--- src/rtl/lcd_cmd_seq.sv ---
// LCD command sequencer: walks a command-script ROM, strobes commands to the
// controller and captures 64 write-back bytes with a running checksum.
// Optional build macro LCD_SEQ_TIMEOUT_EN adds an 8-bit stall watchdog.
module lcd_cmd_seq (
  input  logic        clk,
  input  logic        reset,
  input  logic        start,
  input  logic        busy,
  input  logic        done_lcd,
  output logic [2:0]  cmd,
  output logic        cmd_valid,
  output logic [4:0]  CROM_A,
  input  logic [2:0]  CROM_Q,
  input  logic        IRB_RW,
  input  logic [5:0]  IRB_A,
  input  logic [7:0]  IRB_D,
  input  logic [5:0]  rd_a,
  output logic [7:0]  rd_q,
  output logic [15:0] checksum,
  output logic        seq_done,
  output logic        err
);

  typedef enum logic [2:0] {
    IDLE  = 3'd0,
    WAITB = 3'd1,
    ISSUE = 3'd2,
    GAP   = 3'd3,
    CAPT  = 3'd4,
    FIN   = 3'd5
  } state_t;

  state_t      state_r, state_s;
  logic [2:0]  cmd_r, cmd_s;
  logic        cmd_valid_r, cmd_valid_s;
  logic [4:0]  crom_a_r, crom_a_s;
  logic [15:0] checksum_r, checksum_s;
  logic        seq_done_r, seq_done_s;
  logic        err_r, err_s;
  logic [6:0]  wcnt_r, wcnt_s;
  // Set once entry 31 has been issued non-zero; the next issue is a forced write-back.
  logic        ovf_r, ovf_s;
  logic        wr_en_s;
  logic [7:0]  buf_r [0:63];

`ifdef LCD_SEQ_TIMEOUT_EN
  logic [7:0]  wd_r, wd_s;
  logic        wd_tick_s;

  assign wd_tick_s = ((state_r == WAITB) && busy) || ((state_r == CAPT) && IRB_RW);
`endif

  // Next-state and next-value logic for every registered result.
  always_comb begin
    state_s     = state_r;
    cmd_s       = cmd_r;
    cmd_valid_s = 1'b0;
    crom_a_s    = crom_a_r;
    checksum_s  = checksum_r;
    seq_done_s  = seq_done_r;
    err_s       = err_r;
    wcnt_s      = wcnt_r;
    ovf_s       = ovf_r;
    wr_en_s     = 1'b0;
`ifdef LCD_SEQ_TIMEOUT_EN
    wd_s        = wd_r;
`endif
    case (state_r)
      IDLE, FIN: begin
        if (start) begin
          crom_a_s   = 5'd0;
          checksum_s = 16'd0;
          wcnt_s     = 7'd0;
          err_s      = 1'b0;
          ovf_s      = 1'b0;
          seq_done_s = 1'b0;
          state_s    = WAITB;
        end else begin
          state_s    = state_r;
        end
      end
      WAITB: begin
        if (!busy) begin
          state_s     = ISSUE;
          cmd_valid_s = 1'b1;
          if (ovf_r) begin
            cmd_s = 3'd0;
            err_s = 1'b1;
          end else begin
            cmd_s = CROM_Q;
          end
        end else begin
          state_s = WAITB;
        end
      end
      ISSUE: begin
        if (cmd_r != 3'd0) begin
          state_s = GAP;
          if (crom_a_r == 5'd31) begin
            ovf_s = 1'b1;
          end else begin
            crom_a_s = crom_a_r + 5'd1;
          end
        end else begin
          state_s = CAPT;
        end
      end
      GAP: begin
        state_s = WAITB;
      end
      CAPT: begin
        if (!IRB_RW) begin
          wr_en_s    = 1'b1;
          checksum_s = checksum_r + {8'd0, IRB_D};
          wcnt_s     = wcnt_r + 7'd1;
        end else begin
          wr_en_s    = 1'b0;
        end
        // A write on the same edge as done_lcd is already folded in above.
        if (wcnt_s == 7'd64) begin
          state_s    = FIN;
          seq_done_s = 1'b1;
        end else if (done_lcd) begin
          state_s    = FIN;
          seq_done_s = 1'b1;
          err_s      = 1'b1;
        end else begin
          state_s    = CAPT;
        end
      end
      default: begin
        state_s = IDLE;
      end
    endcase
`ifdef LCD_SEQ_TIMEOUT_EN
    if (state_s != state_r) begin
      wd_s = 8'd0;
    end else if (wd_tick_s) begin
      if (wd_r == 8'd254) begin
        wd_s       = 8'd0;
        err_s      = 1'b1;
        seq_done_s = 1'b1;
        state_s    = FIN;
      end else begin
        wd_s       = wd_r + 8'd1;
      end
    end else begin
      wd_s = 8'd0;
    end
`endif
  end

  // State and result registers.
  always_ff @(posedge clk or negedge reset) begin
    if (!reset) begin
      state_r     <= IDLE;
      cmd_r       <= 3'd0;
      cmd_valid_r <= 1'b0;
      crom_a_r    <= 5'd0;
      checksum_r  <= 16'd0;
      seq_done_r  <= 1'b0;
      err_r       <= 1'b0;
      wcnt_r      <= 7'd0;
      ovf_r       <= 1'b0;
    end else begin
      state_r     <= state_s;
      cmd_r       <= cmd_s;
      cmd_valid_r <= cmd_valid_s;
      crom_a_r    <= crom_a_s;
      checksum_r  <= checksum_s;
      seq_done_r  <= seq_done_s;
      err_r       <= err_s;
      wcnt_r      <= wcnt_s;
      ovf_r       <= ovf_s;
    end
  end

`ifdef LCD_SEQ_TIMEOUT_EN
  // Watchdog counter.
  always_ff @(posedge clk or negedge reset) begin
    if (!reset) begin
      wd_r <= 8'd0;
    end else begin
      wd_r <= wd_s;
    end
  end
`endif

  // Capture buffer; contents are deliberately not reset.
  always_ff @(posedge clk) begin
    if (wr_en_s) begin
      buf_r[IRB_A] <= IRB_D;
    end
  end

  assign rd_q      = buf_r[rd_a];
  assign cmd       = cmd_r;
  assign cmd_valid = cmd_valid_r;
  assign CROM_A    = crom_a_r;
  assign checksum  = checksum_r;
  assign seq_done  = seq_done_r;
  assign err       = err_r;

endmodule

--- config.mk ---
export PLATFORM = ihp-sg13g2
export DESIGN_NAME = lcd_cmd_seq
export DESIGN_NICKNAME = d
export VERILOG_FILES = /design/src/rtl/lcd_cmd_seq.sv
export SDC_FILE = /design/constraint.sdc
export NUM_CORES = 1
export LEC_CHECK = 0
export ABC_AREA = 1
export BUFFER_PORTS_ARGS = -buffer_cell sg13g2_buf_2
export CAP_MARGIN = 20
export CORE_MARGIN = 20
export CORE_UTILIZATION = 30
export CTS_CLUSTER_DIAMETER = 30
export DETAILED_ROUTE_END_ITERATION = 8
export PLACE_DENSITY = 0.42
export SYNTH_ARGS = -nofsm -noshare
export SYNTH_HDL_FRONTEND = slang
export SYNTH_SLANG_ARGS = --single-unit
--- constraint.sdc ---
create_clock -name clk -period 2.29 [get_ports clk]
set_input_delay 0.458 -clock clk [delete_from_list [all_inputs] [get_ports clk]]
set_output_delay 0.458 -clock clk [all_outputs]
set_load 0.01 [all_outputs]
==> summary.txt, run 1 <==
POWER
-------------------------------------------------------------------------------------
Maximum ir drop on the vdd rail ........................................     0.0221 V
Final Total Pwr ........................................................     39300 µW
Power density over the cells ...........................................   560 nW/µm²
Lkg Pwr ................................................................      6.49 µW

GRT
-------------------------------------------------------------------------------------
Antenna violations before repair .......................................            0
Via count of the first global-routing pass .............................        24800
Overall fraction of global-route tracks in use .........................        7.85%
Wire length of the first global-routing pass ...........................    181000 µm
Largest net degree at the start of global routing ......................           17
Total gr overflow ......................................................            0

SYNTH
-------------------------------------------------------------------------------------
Mapped Cells ...........................................................         3156
Synth area leaders ..................................................... sg13g2_dfrbpq_1, sg13g2_o21ai_1, sg13g2_nand2_1, sg13g2_a21oi_1, sg13g2_buf_8
Part of the Yosys area used for sequential elements ....................        53.5%
Combinational family with the most area after synthesis ................ compound AO/OA/AOI/OAI gates
Xor/xnor share of the synthesized area .................................       0.173%
Number of flip-flops and latches in the synthesized netlist ............          550
Synthesized-area fraction occupied by ao, oa, aoi and oai cells ........        18.1%
Avg Inst Size Synth ....................................................     16.0 µm²
Top_reg_cell synth ..................................................... sg13g2_dfrbpq_1
Largest area contributor in the netlist ................................ sg13g2_dfrbpq_1
Synth Warn # ...........................................................            1
Synth cell types .......................................................           35
Cell Area, Synth .......................................................    50400 µm²
Mux contribution to synthesized area ...................................        1.33%
Fraction of post-synthesis cell area in the top cell type by area ......        53.5%
Simple-gate share of the synthesized area ..............................        17.2%

LAYOUT
-------------------------------------------------------------------------------------
Fill cell total of the finished layout .................................        10200
Total inserted antenna cells ...........................................            0
Number of nets in the final layout .....................................         4226
Final cell count without fillers .......................................         4348
Area taken by multi-input logic gates ..................................    18700 µm²
Area added between synthesis and finish ................................        39.3%
Fraction of layout cells with a size suffix above 1 ....................        17.0%
Fin util ...............................................................        42.4%
Reg area ...............................................................    26900 µm²
Post-route cell area ...................................................    70200 µm²

STA
-------------------------------------------------------------------------------------
Worst-margin pin slew ..................................................     0.502 ns
Shortest clock period the worst path allows after layout ...............      2.40 ns
Setup WS post-layout ...................................................    -0.109 ns
Count of endpoints failing hold in the final timing report .............            0
Final setup violation count ............................................            6
Number of max-slew violations in the final report ......................            0
Pins over their fanout limit ...........................................            1
Unrepaired setup endpoints after global routing ........................         true
Max_slew headroom ......................................................        80.0%
Max Clock Freq .........................................................    0.417 GHz
Layout Skew ............................................................   0.00747 ns
Ratio of final minimum period to clock period ..........................         105%

WORST SETUP PATH
-------------------------------------------------------------------------------------
Top fanout value on the critical path ..................................            8
Worst reg2reg path startpoint ..........................................   state_r[0]
Ordered list of cells on the worst path ................................ buf_16 > buf_1 > buf_16 > buf_16 > buf_8 > a21oi_1 > o21ai_1 > a22oi_1 > buf_4 > o21ai_1 > o21ai_1 > buf_4 > a22oi_1 > buf_2 > buf_8
Crit end category ......................................................   output pin
Kind of cell adding the most delay to the critical path ................ buffers and inverters
Kind of start point of the critical path ............................... primary input
Crit path kind ......................................................... primary input to output pin
Slowest library cell on the worst path ................................. sg13g2_o21ai_1
Worst EP required ......................................................      1.83 ns
Launch point of the critical path ......................................      rd_a[2]
Arrival time of data at the critical path endpoint .....................      1.94 ns
Buffers plus inverters on the worst setup path .........................            9
Maximum single-stage delay on the critical path ........................      0.17 ns

DETAILED ROUTING
-------------------------------------------------------------------------------------
Drt wl/cell ............................................................      28.3 µm
Vias/cell ..............................................................         5.46
Post-route ant nets ....................................................            0
Drt first pass iters ...................................................            5
Count of unresolved DRC violations after routing .......................            0
First-iteration detailed-routing DRC count .............................          970
Total wirelength of the detailed-routed design .........................    123000 µm
Routed via count .......................................................        23700

PLACED DESIGN
-------------------------------------------------------------------------------------
Number of input and output port buffers inserted .......................           63
Post-placement cell area ...............................................    56000 µm²
Cells after DPL ........................................................         3929
Half-perimeter wire length after placement .............................     91800 µm
Final Wtd Congestion ...................................................        0.480

DIE
-------------------------------------------------------------------------------------
Core footprint .........................................................   166000 µm²
Die boundary width .....................................................       450 µm
Die area ...............................................................   202000 µm²
Tapcell count ..........................................................            0
Floorplan die height ...................................................       450 µm
IO Count ...............................................................           64
Effective utilization at floorplan .....................................        30.4%
Number of cell rows ....................................................          107

RUN STATUS
-------------------------------------------------------------------------------------
Violations in the final reports ........................................ max-fanout violations, negative setup slack
Result of the run ...................................................... finished with violations

HOLD PATH
-------------------------------------------------------------------------------------
Class of the worst hold path ........................................... primary input to flip-flop
Source of the worst hold timing path ...................................        start

CTS
-------------------------------------------------------------------------------------
CTS HTree Levels .......................................................            5
Number of buffers created by CTS .......................................          257
Master cell of the clock root buffer ................................... sg13g2_buf_16
Num Clock Sinks ........................................................          550
Largest buffer count on any clock path .................................            4
Number of buffers added to fix hold violations after cts ...............            0
Source-to-sink clock delay at the later pin of the worst-skew pair .....      0.42 ns
Clock-pin slew of the registers on the worst-case setup and hold paths .      0.02 ns
CTS tree ...............................................................         done

FLOW RUN
-------------------------------------------------------------------------------------
Number of maximum-capacitance violations ...............................            0

[flip-flops by register name, indices dropped and copies added, names as in the netlist]
name,flops
wcnt_r,7
err,1
seq_done,1
ovf_r,1
checksum,16
state_r,3
cmd,3
buf_r,512
CROM_A,5
cmd_valid,1
[Yosys cell counts, types with 2 or more instances]
cell type,instances
sg13g2_o21ai_1,672
sg13g2_nand2_1,658
sg13g2_dfrbpq_1,550
sg13g2_a21oi_1,232
sg13g2_inv_1,184
sg13g2_buf_1,155
sg13g2_nand3_1,125
sg13g2_nand2b_1,108
sg13g2_buf_4,84
sg13g2_nand2_2,57
sg13g2_buf_8,55
sg13g2_a22oi_1,48
sg13g2_nor2_1,48
sg13g2_mux2_1,37
sg13g2_nor3_1,29
sg13g2_buf_2,25
sg13g2_a221oi_1,18
sg13g2_nor2b_1,14
sg13g2_and2_1,13
sg13g2_a21o_1,9
sg13g2_nand3b_1,9
sg13g2_and3_1,4
sg13g2_nor2_2,4
sg13g2_xor2_1,4
sg13g2_nand4_1,3
sg13g2_xnor2_1,2
[report_power, final]
part           switching [µW]  total (µW)  internal (µW)
logic                    1280        2100            824
clock network            5610       23100          17500
registers                 227       14100          13900
[cell usage in the layout, fill, tap and decap left out]
master and instances:
sg13g2_a21o_1 9, sg13g2_a21oi_1 216, sg13g2_a21oi_2 16, sg13g2_a221oi_1 18, sg13g2_a22oi_1 48, sg13g2_and2_1 13
sg13g2_and3_1 4, sg13g2_buf_1 291, sg13g2_buf_16 292, sg13g2_buf_2 177, sg13g2_buf_4 51, sg13g2_buf_8 54
sg13g2_dfrbpq_1 550, sg13g2_inv_1 248, sg13g2_inv_2 70, sg13g2_inv_4 2, sg13g2_inv_8 2, sg13g2_mux2_1 37
sg13g2_nand2_1 655, sg13g2_nand2_2 60, sg13g2_nand2b_1 108, sg13g2_nand2b_2 1, sg13g2_nand3_1 125, sg13g2_nand3b_1 9
sg13g2_nand4_1 3, sg13g2_nor2_1 45, sg13g2_nor2_2 7, sg13g2_nor2b_1 14, sg13g2_nor2b_2 1, sg13g2_nor3_1 26
sg13g2_nor3_2 4, sg13g2_nor4_1 1, sg13g2_o21ai_1 672, sg13g2_or2_1 1, sg13g2_tiehi 512, sg13g2_xnor2_1 2
sg13g2_xor2_1 4
[logic make-up after synthesis]
| kind of cell | after synthesis |
|---|---|
| other | 1 |
| buffers and inverters | 506 |
| and+or+nand+nor | 1077 |
| muxes | 37 |
| AOI/OAI and AO/OA | 979 |
| DFF | 550 |
| xor gates and xnor gates | 6 |
[metal layers]
layer | routed length (µm) | track usage [%] | part of all wire [%]
Metal3 | 59600 | 14.2 | 48
Metal2 | 62000 | 17.5 | 50
Metal5 | 6 | 0 | 0.0049
Metal4 | 1470 | 0 | 1.2
[path summary, 6_finish.rpt]
check                               endpoint  depth (start not counted)  slack (ns)
min in group asynchronous          CROM_A[4]                          1        0.26
worst min register to register   buf_r[8][6]                          2        0.28
worst max register to register  buf_r[11][1]                         11        0.29
worst max-delay path                 rd_q[5]                         15       -0.11
worst min-delay path               CROM_A[3]                          2        0.19
max in group asynchronous       checksum[11]                          3        1.54
[layout make-up]
cell class,instances,area share (%)
timing repair buffer,590,9.32
multi-input combinational,2099,26.6
clock inverter,135,1.22
clock buffer,275,17.7
sequential,550,38.4
tie,512,5.29
inverter,187,1.50
[repair_timing]
action                     4_1_cts  5_1_grt
setup endpoints to repair        8        8
resized for setup               39       56
gates cloned                     0        0
setup buffers                    4        8
pin swaps                       24       36
[metrics by stage]
step	hold slack, ns	setup slack [ns]	setup TNS, ns
floorplan	0.260	0.356	0
global placement	0.276	-0.467	-2.64
detailed placement	0.278	-0.440	-2.78
CTS	0.0932	-0.168	-0.831
global route	0.0963	-0.241	-1.63
finish	0.189	-0.109	-0.399
(Power assumes the default switching activity.)
==> run 2: changes to the inputs <==
--- a/config.mk
+++ b/config.mk
@@ -8,7 +8,7 @@
 export ABC_AREA = 1
 export BUFFER_PORTS_ARGS = -buffer_cell sg13g2_buf_2
 export CAP_MARGIN = 20
-export CORE_MARGIN = 20
+export CORE_MARGIN = 24
 export CORE_UTILIZATION = 30
 export CTS_CLUSTER_DIAMETER = 30
 export DETAILED_ROUTE_END_ITERATION = 8
==> run 2 against run 1 <==
Net effect:
- the run still ends with max-fanout violations, negative setup slack unresolved
- sequential share of layout area shrank 0.29 points
- worst setup slack lost 0.018 ns
- cell count grew 0.37%
- count of clock-buffer cells in the layout shrank 3
- core utilization grew 0.33 points
- total power shrank 0.34%
- via count shrank 0.48%
- sequential power is essentially flat
- largest cell class unchanged
==> summary.txt, run 2 (same netlist as run 1, synthesis figures left out) <==
LAYOUT
-------------------------------------------------------------------------------------
Area added between synthesis and finish ................................        40.4%
Fraction of layout cells with a size suffix above 1 ....................        17.2%
Final cell count without fillers .......................................         4364
Largest Register .......................................................        buf_r
Fin util ...............................................................        42.7%
Commonest non-fill, non-tap cell in the layout ......................... sg13g2_o21ai_1
Most frequent cells in the layout ...................................... sg13g2_o21ai_1, sg13g2_nand2_1, sg13g2_dfrbpq_1
Number of nets in the final layout .....................................         4243
Max FFs per register ...................................................          512
Total inserted antenna cells ...........................................            0

CTS
-------------------------------------------------------------------------------------
Largest buffer count on any clock path .................................            4
Num Clock Sinks ........................................................          550
Source-to-sink clock delay at the later pin of the worst-skew pair .....      0.42 ns
Clock-pin slew of the registers on the worst-case setup and hold paths .      0.02 ns
CTS HTree Levels .......................................................            5
Number of buffers added to fix hold violations after cts ...............            0
Master cell of the clock root buffer ................................... sg13g2_buf_16
Number of buffers created by CTS .......................................          256
CTS tree ...............................................................         done

POWER
-------------------------------------------------------------------------------------
Power density over the cells ...........................................   554 nW/µm²
Clock share of power ...................................................        58.5%
Final Total Pwr ........................................................     39200 µW
Maximum ir drop on the vdd rail ........................................     0.0342 V
Part of the power in combinational logic ...............................         5.6%
Cell-internal power ....................................................     32100 µW
Lkg Pwr ................................................................      6.46 µW
Switching share of total power .........................................        18.1%
Share of total power in sequential cells ...............................        35.9%
Sw power ...............................................................      7100 µW

WORST SETUP PATH
-------------------------------------------------------------------------------------
Buffers plus inverters on the worst setup path .........................            8
Arrival time of data at the critical path endpoint .....................      1.96 ns
Crit path kind ......................................................... primary input to output pin
Worst EP required ......................................................      1.83 ns
Kind of cell adding the most delay to the critical path ................ compound AO/OA/AOI/OAI gates
Cell mode on critical path ............................................. sg13g2_buf_8
Maximum single-stage delay on the critical path ........................      0.31 ns
Ordered list of cells on the worst path ................................ buf_16 > buf_16 > buf_4 > buf_8 > buf_8 > buf_2 > a21oi_1 > o21ai_1 > a22oi_1 > o21ai_1 > o21ai_1 > a22oi_1 > buf_8 > buf_8
Kind of start point of the critical path ............................... primary input
Top fanout value on the critical path ..................................            5
Slowest library cell on the worst path ................................. sg13g2_o21ai_1
Crit end category ......................................................   output pin
Register-to-register setup slack .......................................      0.31 ns

DETAILED ROUTING
-------------------------------------------------------------------------------------
Drt wl/cell ............................................................      28.8 µm
Count of unresolved DRC violations after routing .......................            0
Total wirelength of the detailed-routed design .........................    126000 µm
Post-route ant nets ....................................................            0
Vias/cell ..............................................................         5.41
Drt first pass iters ...................................................            7
Routed via count .......................................................        23600
First-iteration detailed-routing DRC count .............................          901

STA
-------------------------------------------------------------------------------------
Shortest clock period the worst path allows after layout ...............      2.42 ns
Number of max-slew violations in the final report ......................            0
Setup WS post-layout ...................................................    -0.127 ns
Worst-margin pin slew ..................................................     0.456 ns
Count of endpoints failing hold in the final timing report .............            0
Max_slew headroom ......................................................        81.8%
Final setup violation count ............................................            7
Unrepaired setup endpoints after global routing ........................         true
Layout Skew ............................................................    0.0131 ns
Worst hold margin ......................................................     0.188 ns
Setup TNS Final ........................................................    -0.528 ns
Max Clock Freq .........................................................    0.414 GHz
Pins over their fanout limit ...........................................            1
Ratio of final minimum period to clock period ..........................         106%

GRT
-------------------------------------------------------------------------------------
Largest net degree at the start of global routing ......................           17
Wire length of the first global-routing pass ...........................    184000 µm
Via count of the first global-routing pass .............................        24700
Total gr overflow ......................................................            0
Antenna violations before repair .......................................            0
Overall fraction of global-route tracks in use .........................        7.74%

HOLD PATH
-------------------------------------------------------------------------------------
Class of the worst hold path ........................................... primary input to flip-flop

DIE
-------------------------------------------------------------------------------------
Effective utilization at floorplan .....................................        30.4%
Core footprint .........................................................   166000 µm²
Die boundary width .....................................................       458 µm
Tapcell count ..........................................................            0
Die area ...............................................................   210000 µm²
Floorplan die height ...................................................       458 µm
IO Count ...............................................................           64
Number of cell rows ....................................................          107

RUN STATUS
-------------------------------------------------------------------------------------
Violations in the final reports ........................................ max-fanout violations, negative setup slack
Result of the run ...................................................... finished with violations

PLACED DESIGN
-------------------------------------------------------------------------------------
Cells after DPL ........................................................         3937
Number of input and output port buffers inserted .......................           63
Final Wtd Congestion ...................................................        0.471
Half-perimeter wire length after placement .............................     94900 µm

FLOW RUN
-------------------------------------------------------------------------------------
Number of maximum-capacitance violations ...............................            0

## run 2: changes by cell type in the layout (fill, tap and decap cells not counted), moves of 7 or more
cell / change
sg13g2_buf_2: -18
sg13g2_buf_8: +16
sg13g2_buf_1: +13
sg13g2_inv_1: +8
sg13g2_inv_2: -7
## run 2: power by group through the flow
stage                     registers, µW  clock network (µW)  logic, µW
after floorplan                   14100                   0       1220
after global placement            14200                   0       2070
after detailed placement          14200                   0       2070
after CTS                         14100               23100       2180
after global routing              14100               23600       2460
final                             14100               22900       2180
## run 2: final timing paths
path | endpoint | cells after the start | startpoint
max | rd_q[5] | 14 | rd_a[0]
min | CROM_A[3] | 2 | start
max reg2reg | buf_r[0][6] | 11 | state_r[0]
min reg2reg | wcnt_r[6] | 1 | wcnt_r[6]
max in group asynchronous | checksum[1] | 3 | reset
min in group asynchronous | CROM_A[4] | 1 | reset
## run 2: metal layers
layer / up-vias / wire length (µm) / global-route usage, %
Metal4: 0 / 1400 / 0.0278
Metal2: 10700 / 63300 / 17.2
Metal3: 191 / 61100 / 13.9
Metal5: - / 0 / 0
Metal1: 12700 / - / -
## run 2: repair_timing
action                                 CTS  global route
pin swaps                               56            44
endpoints found under the hold margin    0             0
setup endpoints to repair                8             9
setup buffers                           17             8
resized for setup                      114            30
## run 2: final cells by class
type                    count  area [µm²]
inverters                 187        1050
clock inverters           136         853
fillers                 10100       94900
flip-flops and latches    550       26900
clock buffers             272       12300
tie cells                 512        3720
multi-input cells        2099       18800
repair buffers            608        7120
## run 2: per-stage QoR
step	area (µm²)	setup WS, ns
finish	70800	-0.127
global route	70800	-0.247
CTS	70500	-0.160
detailed placement	56200	-0.725
global placement	56200	-0.525
floorplan	54100	0.356
